[config.mk]
export PLATFORM = asap7
export DESIGN_NAME = fetch_stage
export DESIGN_NICKNAME = d
export VERILOG_FILES = /design/src/rtl/fetch_stage.sv
export SDC_FILE = /design/constraint.sdc
export NUM_CORES = 1
export LEC_CHECK = 0
export BUFFER_PORTS_ARGS = -buffer_cell BUFx2_ASAP7_75t_R
export CAP_MARGIN = 0
export CORE_ASPECT_RATIO = 2
export CORE_MARGIN = 0.75
export CORE_UTILIZATION = 52
export CORNER = BC
export CTS_CLUSTER_DIAMETER = 25
export DETAILED_ROUTE_END_ITERATION = 7
export PLACE_DENSITY = 0.81
export SYNTH_ARGS = -nofsm -noshare
export SYNTH_HDL_FRONTEND = slang
export SYNTH_SLANG_ARGS = --single-unit
[constraint.sdc]
# times in ps, capacitances in fF
create_clock -name clk -period 780 [get_ports clk]
set_clock_uncertainty 20 [all_clocks]
set_input_delay 78 -clock clk [delete_from_list [all_inputs] [get_ports clk]]
set_output_delay 78 -clock clk [all_outputs]
set_load 1 [all_outputs]
[src/rtl/fetch_stage.sv]
`default_nettype none
// ============================================================================
// Module   : fetch_stage
// Purpose  : Instruction fetch with in-flight hold, redirect discard and a
//            stall skid buffer feeding the IF/ID register.
//            Optional macro FETCH_MISALIGN_CHECK_EN adds misaligned-target
//            detection and the misalignD output.
// Revision : 1.0 - initial release
// ============================================================================
module fetch_stage #(
    parameter int                       DATA_BUS_BITS = 32,
    parameter logic [DATA_BUS_BITS-1:0] RESET_PC      = '0
) (
    input  logic                     clk,
    input  logic                     rst,
    input  logic                     stallF,
    input  logic                     branchE,
    input  logic                     jumpE,
    input  logic                     branchTaken,
    input  logic [DATA_BUS_BITS-1:0] PCTarget,
    output logic                     imem_req,
    output logic [DATA_BUS_BITS-1:0] imem_addr,
    input  logic                     imem_ready,
    input  logic [31:0]              imem_rdata,
    output logic [31:0]              instrD,
    output logic [DATA_BUS_BITS-1:0] PCD,
    output logic [DATA_BUS_BITS-1:0] PCPlus4D,
    output logic                     validD
`ifdef FETCH_MISALIGN_CHECK_EN
    ,
    output logic                     misalignD
`endif
);

    localparam logic [1:0] c_st_fetch   = 2'd0;
    localparam logic [1:0] c_st_discard = 2'd1;
    localparam logic [1:0] c_st_hold    = 2'd2;
`ifdef FETCH_MISALIGN_CHECK_EN
    localparam logic [1:0] c_st_idle    = 2'd3;
    localparam logic [31:0] c_nop       = 32'h0000_0013;
`endif
    localparam logic [DATA_BUS_BITS-1:0] c_four       = DATA_BUS_BITS'(4);
    localparam logic [DATA_BUS_BITS-1:0] c_align_mask = DATA_BUS_BITS'(3);

    logic [1:0]               r_state;
    logic [DATA_BUS_BITS-1:0] r_pcf;
    logic [DATA_BUS_BITS-1:0] r_fetch_addr;
    logic                     r_inflight;
    logic [31:0]              r_skid_instr;
    logic [DATA_BUS_BITS-1:0] r_skid_pc;
    logic [31:0]              r_instr_d;
    logic [DATA_BUS_BITS-1:0] r_pc_d;
    logic [DATA_BUS_BITS-1:0] r_pcplus4_d;
    logic                     r_valid_d;

    logic                     w_redirect;
    logic                     w_req;
    logic                     w_hs;
    logic [DATA_BUS_BITS-1:0] w_addr;
    logic [DATA_BUS_BITS-1:0] w_target;

    assign w_redirect = jumpE | (branchE & branchTaken);
    // An in-flight request must stay asserted regardless of stall or redirect.
    assign w_req      = ~rst & (r_inflight |
                        ((r_state == c_st_fetch) & ~stallF & ~w_redirect));
    assign w_addr     = r_inflight ? r_fetch_addr : r_pcf;
    assign w_hs       = w_req & imem_ready;

`ifdef FETCH_MISALIGN_CHECK_EN
    logic w_misalign;
    logic r_misalign_d;
    assign w_target   = PCTarget;
    assign w_misalign = |PCTarget[1:0];
    assign misalignD  = r_misalign_d;
`else
    assign w_target   = PCTarget & ~c_align_mask;
`endif

    assign imem_req  = w_req;
    assign imem_addr = w_addr;
    assign instrD    = r_instr_d;
    assign PCD       = r_pc_d;
    assign PCPlus4D  = r_pcplus4_d;
    assign validD    = r_valid_d;

    always_ff @(posedge clk or posedge rst) begin
        if (rst) begin
            r_state      <= c_st_fetch;
            r_pcf        <= RESET_PC;
            r_fetch_addr <= '0;
            r_inflight   <= 1'b0;
            r_skid_instr <= '0;
            r_skid_pc    <= '0;
            r_instr_d    <= '0;
            r_pc_d       <= '0;
            r_pcplus4_d  <= '0;
            r_valid_d    <= 1'b0;
`ifdef FETCH_MISALIGN_CHECK_EN
            r_misalign_d <= 1'b0;
`endif
        end else if (w_redirect) begin
            r_pcf      <= w_target;
            r_valid_d  <= 1'b0;
            r_inflight <= r_inflight & ~imem_ready;
            r_state    <= (r_inflight & ~imem_ready) ? c_st_discard : c_st_fetch;
`ifdef FETCH_MISALIGN_CHECK_EN
            r_misalign_d <= 1'b0;
            if (w_misalign) begin
                r_state      <= c_st_idle;
                r_instr_d    <= c_nop;
                r_pc_d       <= w_target;
                r_pcplus4_d  <= w_target + c_four;
                r_valid_d    <= 1'b1;
                r_misalign_d <= 1'b1;
            end
`endif
        end else begin
            case (r_state)
                c_st_fetch: begin
                    if (w_hs) begin
                        r_inflight <= 1'b0;
                        if (stallF) begin
                            r_skid_instr <= imem_rdata;
                            r_skid_pc    <= w_addr;
                            r_state      <= c_st_hold;
                        end else begin
                            r_instr_d   <= imem_rdata;
                            r_pc_d      <= w_addr;
                            r_pcplus4_d <= w_addr + c_four;
                            r_valid_d   <= 1'b1;
                            r_pcf       <= w_addr + c_four;
                        end
                    end else begin
                        if (w_req) begin
                            r_inflight   <= 1'b1;
                            r_fetch_addr <= w_addr;
                        end
                        if (!stallF) begin
                            r_valid_d <= 1'b0;
                        end
                    end
                end
                c_st_hold: begin
                    if (!stallF) begin
                        r_instr_d   <= r_skid_instr;
                        r_pc_d      <= r_skid_pc;
                        r_pcplus4_d <= r_skid_pc + c_four;
                        r_valid_d   <= 1'b1;
                        r_pcf       <= r_skid_pc + c_four;
                        r_state     <= c_st_fetch;
                    end
                end
                c_st_discard: begin
                    r_valid_d <= 1'b0;
                    if (w_hs) begin
                        r_inflight <= 1'b0;
                        r_state    <= c_st_fetch;
                    end
                end
`ifdef FETCH_MISALIGN_CHECK_EN
                c_st_idle: begin
                    // Parked after a misaligned target; only a redirect leaves.
                    r_valid_d    <= 1'b0;
                    r_misalign_d <= 1'b0;
                    if (w_hs) begin
                        r_inflight <= 1'b0;
                    end
                end
`endif
                default: r_state <= c_st_fetch;
            endcase
        end
    end

endmodule
`default_nettype wire

==> results.yml, run 1 <==
floorplan:
  core_sq_um: 323
  io_pins: 201
  die_area_sq_um: 386
  initial_utilization_pct: 52.5
  die_w_um: 14.3
  rows: 94
  dieHeight_um: 27.1
logic_synthesis:
  synthCells: 1161
  synth_seq_cells: 226
  yosysWarnings: 1
  yosysUniqueCellTypes: 34
  syn_avg_cell_area_sq_um: 0.146
  yosysTopAreaCellShare_pct: 50.4
  syn_area_sq_um: 170
  ys_seq_area_share_pct: 50.4
  synth_area_leaders: "DFFASRHQNx1 50%, AO21x1 7.2%, NAND2x1 5.4%"
  synth_top_area_cell: "DFFASRHQNx1"
placement:
  place_hpwl_um: 2950
  placed_cells_incl_taps: 1693
  portBuffers: 198
  gp_congestion: 0.633
grt:
  grt_max_degree: 119
  grt-ovfl-total: 0
  grt_pass1_vias: 11600
  grtUsageTotal_pct: 12.9
  grt_pass1_wl_um: 6310
detailed_routing:
  drc: 0
  wire_per_inst_um: 2.47
  vias: 12500
  via_per_inst: 7.30
  drt_iter0_drc: 470
  wl_um: 4220
  postRouteAntennaNets: 0
  firstDrtPassIters: 5
sta:
  slew_viol_final: 0
  fin_crit_sh_pct: 63.0
  worstMarginPinSlew_ps: 305
  max_freq_mhz: 2030
  hold_viol: 0
  final-setup-viol-count: 0
  rsz0062_at_grt: "false"
  period_needed_ps: 492
  tns_ps: 0
  slew_headroom_pct: 4.76
hold_path:
  hold_path_depth: 2
  worst_hold_path_type: "input port to register"
worst_setup_path:
  worst_r2r_path_depth: 7
  r2r-start: "r_state[1]$_DFFE_PP0P_"
  path_delay_family: "simple AND/OR/NAND/NOR gates"
  critical-path-max-stage-delay_ps: 109
  crit_chain: "INVx2, NAND2x2, AOI21x1, OR4x2, OR4x1, XNOR2x2, AO222x2"
  rr_endpoint: "r_pcf[21]$_DFFE_PP0P_"
  crit_buf_inv: 1
  arrival_ps: 528
  cp_max_fo: 29
  critPathLaunch: "r_state[1]$_DFFE_PP0P_"
  critPathCaptureType: "register"
  crit_type: "register to register"
  crit_end: "r_pcf[21]$_DFFE_PP0P_"
  worstSetupStartpointType: "register"
  cp.depth: 7
  r2r_slack_ps: 288
  cpMaxStageDelayCell: "DFFASRHQNx1"
  crit_required_ps: 816
clock_tree:
  cts_buffer_depth: 3
  cts_resized: 0
  cts-root-buf: "BUFx8"
  clkLatencyLatePin_ps: 64
  cts_buffers: 12
  cts_hold_buffers: 0
  cts_setup_buffers: 0
  cts_sinks: 226
  htree_num_levels: 1
  cts.clk_slew.worst_paths_ps: 18
  cts_tree: "built"
final_layout:
  stdcell_count: 1711
  final_cell_mix: "226 x DFFASRHQNx1, 226 x TIEHIx1, 198 x BUFx2, 147 x INVx1, 140 x AO21x1"
  n_fill_cell: 1712
  nets: 1590
  multi_input_area_sq_um: 71.1
  synthToLayoutAreaGrowth_pct: 16.8
  seqCellArea_sq_um: 85.7
  final_layout_size_suffix_gt1_share_pct: 30.5
  n_antenna_cell: 0
status:
  status: "completed"
power_and_ir_drop:
  p_switching_mw: 0.380
  ir_worst_vdd_v: 0.00214
  switching_share_pct: 31.3
  p_seq_share_pct: 45.7
  internal_power_mw: 0.833
  pwr-share-clk_pct: 24.6
  p_leak_nw: 94.5
  p_comb_share_pct: 29.6
  cellPowerDensity_nw_per_um2: 6120
flow_run:
  cap_violations: 0
worst register-to-register path, stage delays in order (launching register included):
cell	delay [ps]
DFFASRHQNx1	109
INVx2	79
NAND2x2	63
AOI21x1	50
OR4x2	61
OR4x1	49
XNOR2x2	24
AO222x2	31
state kept, by name, indices dropped and copies added (netlist names):
| signal | cells |
|---|---|
| PCD | 32 |
| instrD | 32 |
| r_fetch_addr | 32 |
| r_pcf | 32 |
| r_skid_instr | 32 |
| r_skid_pc | 32 |
| PCPlus4D | 30 |
| r_state | 2 |
| r_inflight | 1 |
| validD | 1 |
synth_stat cells:
cell / instances
DFFASRHQNx1: 226
INVx1: 148
AO21x1: 140
NAND2x1: 105
OA21x2: 78
BUFx2: 77
AND2x2: 71
NOR2x1: 67
OR3x1: 38
AOI21x1: 34
OA211x2: 34
AO221x1: 24
AO222x2: 22
AO22x1: 16
OAI21x1: 11
OR4x1: 10
XOR2x2: 10
XNOR2x2: 9
AND3x1: 8
BUFx3: 4
OR2x2: 4
OR5x1: 4
BUFx4f: 3
BUFx6f: 3
INVx2: 3
AND5x1: 2
AOI22x1: 2
XNOR2x1: 2
AO211x2: 1
NAND2x2: 1
NAND3x1: 1
OA33x2: 1
OR4x2: 1
TIEHIx1: 1
through the flow:
stage	setup slack, ps	util, %	total power [mW]	area (sq um)	hold slack (ps)
2_1_floorplan	0.0697	-	0.822	180	18.1
3_3_place_gp	312	60.0	0.916	194	19.4
3_5_place_dp	307	60.0	0.921	194	20.5
4_1_cts	305	61.3	1.21	198	7.30
5_1_grt	291	61.3	1.24	198	7.28
6_report	288	61.3	1.21	198	7.82
power by group through the flow:
stage,combinational (mW),sequential [mW],clock (mW)
after floorplan,0.259,0.563,0
after global placement,0.354,0.561,0
after detailed placement,0.358,0.563,0
after CTS,0.360,0.555,0.298
after global routing,0.376,0.558,0.309
final,0.359,0.555,0.299
worst min-delay path by stage:
| stage | from | endpoint | slack, ps |
|---|---|---|---|
| 2_1_floorplan | PCD[2]$_DFFE_PP0P_ | PCD[2]$_DFFE_PP0P_ | 18 |
| 3_3_place_gp | PCD[2]$_DFFE_PP0P_ | PCD[2]$_DFFE_PP0P_ | 19 |
| 3_5_place_dp | PCD[31]$_DFFE_PP0P_ | PCD[31]$_DFFE_PP0P_ | 21 |
| 4_1_cts | imem_rdata[29] | r_skid_instr[29]$_DFFE_PP0P_ | 7 |
| 5_1_grt | PCTarget[24] | r_pcf[24]$_DFFE_PP0P_ | 7 |
| 6_report | imem_rdata[10] | r_skid_instr[10]$_DFFE_PP0P_ | 8 |
area by class of cell:
class                   instances  share of cell area, %
well taps                     188                   2.76
clock buffers                  15                   2.06
tie cells                     226                   4.98
flip-flops and latches        226                   43.2
clock inverters                 3                  0.118
repair buffers                206                   7.66
multi-input cells             696                   35.9
inverters                     151                   3.37
kinds of logic (layout without fill, tap and decap cells):
kind of cell / count (synthesis) / in the layout / share of synthesized area, %
other: 1 / 226 / 0.0258
buffers and inverters: 238 / 375 / 7.89
flip-flops: 226 / 226 / 50.4
XOR/XNOR: 21 / 21 / 2.00
AND/OR/NAND/NOR: 312 / 312 / 16.4
AO/OA/AOI/OAI: 363 / 363 / 23.3
per-layer routing:
metal / global-route usage, % / vias to the layer above / routed length (um)
M1: - / 4352 / -
M2: 24.7 / 7058 / 1220
M3: 30.5 / 936 / 2360
M4: 3.22 / 127 / 461
M5: 3.69 / 11 / 155
M6: 0.114 / 8 / 6
M7: 0.478 / - / 16
No activity file was read; power rests on OpenSTA's default activity.
==> run 2, diff against run 1 <==
- CORE_UTILIZATION: 52 -> 58
- PLACE_DENSITY: 0.81 -> 0.85
- clock period: 780 -> 510 ps (I/O delays scaled with it)
==> results.yml, run 2 (synthesis gave the netlist of run 1 again) <==
sta:
  worst_hold_slack_ps: -0.113
  fin_crit_sh_pct: 73.7
  slew_viol_final: 0
  worstMarginPinSlew_ps: 289
  slew_headroom_pct: 9.54
  setup_slack_ps: 134
  hold_viol: 1
  tns_ps: 0
  rsz0062_at_grt: "false"
  final-setup-viol-count: 0
  max_freq_mhz: 2660
  period_needed_ps: 376
final_layout:
  seqCellArea_sq_um: 85.7
  n_fill_cell: 1402
  synthToLayoutAreaGrowth_pct: 22.5
  final_common_cell: "BUFx2"
  stdcell_area_sq_um: 208
  nets: 1712
  n_antenna_cell: 0
  final_layout_size_suffix_gt1_share_pct: 35.7
  final_cell_mix: "310 x BUFx2, 226 x DFFASRHQNx1, 226 x TIEHIx1, 147 x INVx1, 140 x AO21x1"
  multi_input_area_sq_um: 71.1
clock_tree:
  cts_setup_buffers: 0
  cts_sinks: 226
  clkLatencyLatePin_ps: 64
  cts_hold_buffers: 108
  cts_buffers: 12
  cts_tree: "built"
  cts.clk_slew.worst_paths_ps: 19
  cts_resized: 0
  cts-root-buf: "BUFx8"
  cts_buffer_depth: 3
  htree_num_levels: 1
worst_setup_path:
  cp_max_fo: 29
  crit_type: "register to register"
  worstSetupStartpointType: "register"
  critPathCaptureType: "register"
  arrival_ps: 401
  crit_required_ps: 534
grt:
  grt-ovfl-total: 0
  grt_pass1_wl_um: 6420
  grt_max_degree: 128
  grtUsageTotal_pct: 14.6
  grt_pass1_vias: 12000
power_and_ir_drop:
  switching_share_pct: 30.5
  p_seq_share_pct: 44.3
  p_switching_mw: 0.582
  p_leak_nw: 102
  cellPowerDensity_nw_per_um2: 9190
  internal_power_mw: 1.33
  ir_worst_vdd_v: 0.00351
  p_comb_share_pct: 29.9
  pwr-share-clk_pct: 25.8
detailed_routing:
  firstDrtPassIters: 4
  wl_m3_um: 2430
  dr_wl_m4_um: 516
  drc: 0
  via_per_inst: 7.18
  wl_m2_um: 1150
  drt_iter0_drc: 261
  postRouteAntennaNets: 0
  wire_per_inst_um: 2.34
  wl_um: 4270
  vias: 13100
hold_path:
  worst_hold_path_type: "input port to register"
placement:
  pre_cts_ws_ps: 143
  gp_congestion: 0.613
  dpl_cell_area_sq_um: 195
  place_hpwl_um: 3000
  portBuffers: 198
floorplan:
  dieHeight_um: 25.7
  io_pins: 201
  core_sq_um: 289
  die_area_sq_um: 349
  initial_utilization_pct: 58.7
  rows: 89
  die_w_um: 13.6
status:
  status: "finished, violations left"
  violations: "hold timing"
flow_run:
  cap_violations: 0
run 2: worst paths after layout:
path | start | endpoint | slack, ps | depth (start not counted)
min in group asynchronous | rst | r_skid_instr[4]$_DFFE_PP0P_ | 6 | 4
max in group asynchronous | rst | PCPlus4D[17]$_DFFE_PP0P_ | 315 | 5
worst max register to register | r_state[0]$_DFFE_PP0P_ | PCD[2]$_DFFE_PP0P_ | 134 | 7
worst min-delay path | PCTarget[15] | r_pcf[15]$_DFFE_PP0P_ | -0.1 | 3
worst max-delay path | r_state[0]$_DFFE_PP0P_ | PCD[2]$_DFFE_PP0P_ | 134 | 7
worst min register to register | PCD[2]$_DFFE_PP0P_ | PCD[2]$_DFFE_PP0P_ | 21 | 1
run 2: power groups by stage:
stage	registers, mW	clock network (mW)	logic (mW)
after detailed placement	0.859	0	0.546
after global routing	0.852	0.508	0.595
after floorplan	0.854	0	0.396
after CTS	0.846	0.492	0.568
final	0.846	0.493	0.571
after global placement	0.857	0	0.540
run 2: layout make-up:
cell class | instances | share of cell area [%]
timing repair buffer | 328 | 11.7
clock buffer | 19 | 2.36
inverter | 151 | 3.22
clock inverter | 1 | 0.0351
sequential | 226 | 41.2
tap | 178 | 2.50
tie | 226 | 4.75
multi-input combinational | 696 | 34.2
run 2: worst max-delay path, stage by stage, from the launching register on:
cell         delay [ps]
DFFASRHQNx1          70
BUFx3                41
NAND2x1              21
AO21x1               43
NOR2x2               50
BUFx3                42
AND2x2               35
AOI21x1              11
run 2: through the flow:
| stage | utilization [%] | hold slack [ps] | cells | power (mW) |
|---|---|---|---|---|
| 2_1_floorplan | - | 18.1 | 1386 | 1.25 |
| 3_3_place_gp | 67.3 | 19.4 | 1693 | 1.40 |
| 3_5_place_dp | 67.3 | 20.1 | 1693 | 1.40 |
| 4_1_cts | 71.8 | 0.0472 | 1821 | 1.91 |
| 5_1_grt | 71.9 | 0.887 | 1825 | 1.95 |
| 6_report | 71.9 | -0.113 | 1825 | 1.91 |
run 2: layer usage:
layer	part of all wire, %	vias up	GRT usage, %
M4	12	131	2.87
M7	0	-	0
M5	4.0	0	4.02
M6	0	0	0
M1	-	4598	-
M2	27	7229	28.6
M3	57	1139	34.8
==> run 3, diff against run 2 <==
- ABC_AREA: default -> 1
- CORE_UTILIZATION: 58 -> 53
- PLACE_DENSITY: 0.85 -> 0.81
- clock period: 510 -> 310 ps (I/O delays scaled with it)
==> results.yml, run 3 <==
sta:
  worstMarginPinSlew_ps: 237
  rsz0062_at_grt: "false"
  fin_crit_sh_pct: 99.2
  hold_viol: 0
  final-setup-viol-count: 0
  tns_ps: 0
  worst_hold_slack_ps: 0.0221
  slew_headroom_pct: 26.1
  max_freq_mhz: 3250
  period_needed_ps: 307
  slew_viol_final: 0
power_and_ir_drop:
  p_leak_nw: 124
  switching_share_pct: 40.7
  internal_power_mw: 3.60
  cellPowerDensity_nw_per_um2: 23900
  p_switching_mw: 2.47
  ir_worst_vdd_v: 0.00841
  p_comb_share_pct: 51.1
  p_seq_share_pct: 35.8
  pwr-share-clk_pct: 13.1
worst_setup_path:
  r2r_slack_ps: 3
  worst_r2r_path_depth: 13
  cp_max_fo: 10
  arrival_ps: 334
  crit_buf_inv: 3
  crit_required_ps: 336
  crit_chain: "INVx3, NOR2x2, BUFx6f, BUFx3, NAND2x1, OAI21x1, NAND2x1, NOR2x1, NAND2x2, NOR2x2, XOR2x2, NAND2x2, NAND2x1"
  rr_endpoint: "PCPlus4D[18]$_DFFE_PP0P_"
  critical-path-max-stage-delay_ps: 50
  cpMaxStageDelayCell: "DFFASRHQNx1"
  path_delay_family: "simple AND/OR/NAND/NOR gates"
  worstSetupStartpointType: "register"
  cpMostUsedCell: "NAND2x1"
  critPathCaptureType: "register"
  r2r-start: "r_state[0]$_DFFE_PP0P_"
  crit_type: "register to register"
logic_synthesis:
  synth_area_leaders: "DFFASRHQNx1 43%, NOR2x1 12%, NAND2x1 11%"
  synth_xor_area_share_pct: 0.716
  synthTopCellsByCount: "285 x NOR2x1, 246 x NAND2x1, 226 x DFFASRHQNx1"
  synth_compound_area_share_pct: 19.7
  synth_fa_ha_area_share_pct: 0
  yosysTopAreaCellShare_pct: 42.5
  synth_top_area_cell: "DFFASRHQNx1"
  synthCells: 1535
  synth-main-ff-cell: "DFFASRHQNx1"
  yosys.area_share.simple_pct: 28.3
  yosysUniqueCellTypes: 29
  syn_area_sq_um: 201
  ys_seq_area_share_pct: 42.5
  synth_comb_area_leader: "simple AND/OR/NAND/NOR gates"
  synth_most_common_cell: "NOR2x1"
  async_flop_share_pct: 100
  synth_seq_cells: 226
  yosysWarnings: 1
  syn_avg_cell_area_sq_um: 0.131
final_layout:
  synthToLayoutAreaGrowth_pct: 25.9
  final_layout_size_suffix_gt1_share_pct: 28.0
  nets: 2269
  final_cell_mix: "433 x BUFx2, 283 x NOR2x1, 245 x NAND2x1, 226 x DFFASRHQNx1, 226 x TIEHIx1"
  final_common_cell: "BUFx2"
  n_antenna_cell: 0
clock_tree:
  cts_buffer_depth: 3
  cts_sinks: 226
  cts_buffers: 12
  cts-root-buf: "BUFx8"
  cts_tree: "built"
  htree_num_levels: 1
  clkLatencyLatePin_ps: 64
  cts.clk_slew.worst_paths_ps: 18
flow_run:
  cap_violations: 0
floorplan:
  initial_utilization_pct: 53.7
  dieHeight_um: 29.1
  rows: 101
  io_pins: 201
  die_w_um: 15.3
  core_sq_um: 376
  die_area_sq_um: 444
detailed_routing:
  wl_um: 4620
  firstDrtPassIters: 4
  drc: 0
  postRouteAntennaNets: 0
  wire_per_inst_um: 1.92
  vias: 15400
  via_per_inst: 6.38
  drt_iter0_drc: 354
grt:
  grtUsageTotal_pct: 12.7
  grt_pass1_wl_um: 7400
  grt_max_degree: 129
  grt-ovfl-total: 0
  grt_pass1_vias: 14700
hold_path:
  worst_hold_path_type: "input port to asynchronous set/reset pin"
placement:
  gp_congestion: 0.584
  portBuffers: 198
  place_hpwl_um: 3320
status:
  status: "completed"
[run 3: cell types whose count changed in the layout (fill, tap and decap cells not counted), moves of 43 or more]
cell     before  now
AND2x2       71   28
AO21x1      140  203
BUFx2       310  433
INVx1       147  206
NAND2x1     105  245
NOR2x1       66  283
OA21x2       78    6
OAI21x1      11  135
[run 3: repair_timing]
item / CTS / global route
setup endpoints to repair: 0 / 17
gates resized for setup: 0 / 2
setup buffers: 0 / 12
hold buffers: 235 / 0
endpoints found under the hold margin: 123 / 0
[run 3: how the worst max path moves through the flow]
| stage | from | endpoint | slack [ps] | depth (start not counted) |
|---|---|---|---|---|
| CTS | r_state[1]$_DFFE_PP0P_ | PCPlus4D[18]$_DFFE_PP0P_ | 5 | 11 |
| global placement | r_inflight$_DFFE_PP0P_ | r_pcf[28]$_DFFE_PP0P_ | 12 | 13 |
| finish | r_state[0]$_DFFE_PP0P_ | PCPlus4D[18]$_DFFE_PP0P_ | 3 | 13 |
| global route | r_inflight$_DFFE_PP0P_ | r_pcf[30]$_DFFE_PP0P_ | 0.007 | 13 |
| floorplan | rst | PCPlus4D[24]$_DFFE_PP0P_ | 7 | 8 |
| detailed placement | r_state[1]$_DFFE_PP0P_ | r_pcf[28]$_DFFE_PP0P_ | 8 | 12 |
[run 3: tightest hold or removal path, stage by stage]
cell and delay, ps:
BUFx2 10, BUFx2 12, BUFx2 16, INVx6 8, BUFx6f 27
[run 3: area by class of cell]
cell class,count,area [sq um]
repair buffers,507,39.4
clock inverters,4,0.583
multi-input cells,1015,98.5
clock buffers,16,4.37
inverters,210,9.37
flip-flops and latches,226,85.7
fillers,1875,122
tie cells,226,9.89
well taps,202,5.89
[run 3: cells by family (layout without fill, tap and decap cells)]
kind of cell	after synthesis	count (layout)
flops	226	226
buf+inv	293	737
compound gates	390	390
other cells	1	226
simple gates	616	616
xor+xnor	9	9
[run 3: power groups by stage]
stage               sequential [mW]  combinational (mW)  clock, mW
detailed placement             2.19                2.91          0
floorplan                      2.15                2.27          0
finish                         2.17                3.10      0.798
global placement               2.18                2.88          0
global route                   2.20                3.24      0.830
CTS                            2.17                3.07      0.801
[run 3: stage by stage]
| step | worst slack (ps) | area [sq um] | util [%] | total power, mW | cells |
|---|---|---|---|---|---|
| final | 2.54 | 254 | 67.6 | 6.07 | 2406 |
| after global routing | 0.00666 | 254 | 67.6 | 6.27 | 2406 |
| after CTS | 4.80 | 252 | 67.2 | 6.04 | 2394 |
| after detailed placement | 8.45 | 230 | 61.3 | 5.10 | 2139 |
| after global placement | 12.5 | 230 | 61.3 | 5.06 | 2139 |
| after floorplan | 7.34 | 211 | - | 4.42 | 1760 |
[run 3: routing by layer]
layer / wire, um / part of all wire, % / track usage [%] / vias up
M1: - / - / - / 5829
M2: 1430 / 31 / 26.2 / 8523
M3: 2630 / 57 / 30.3 / 903
M4: 441 / 9.5 / 2.14 / 102
M5: 120 / 2.6 / 2.62 / 0
M6: 0 / 0 / 0 / 0
M7: 0 / 0 / 0 / -
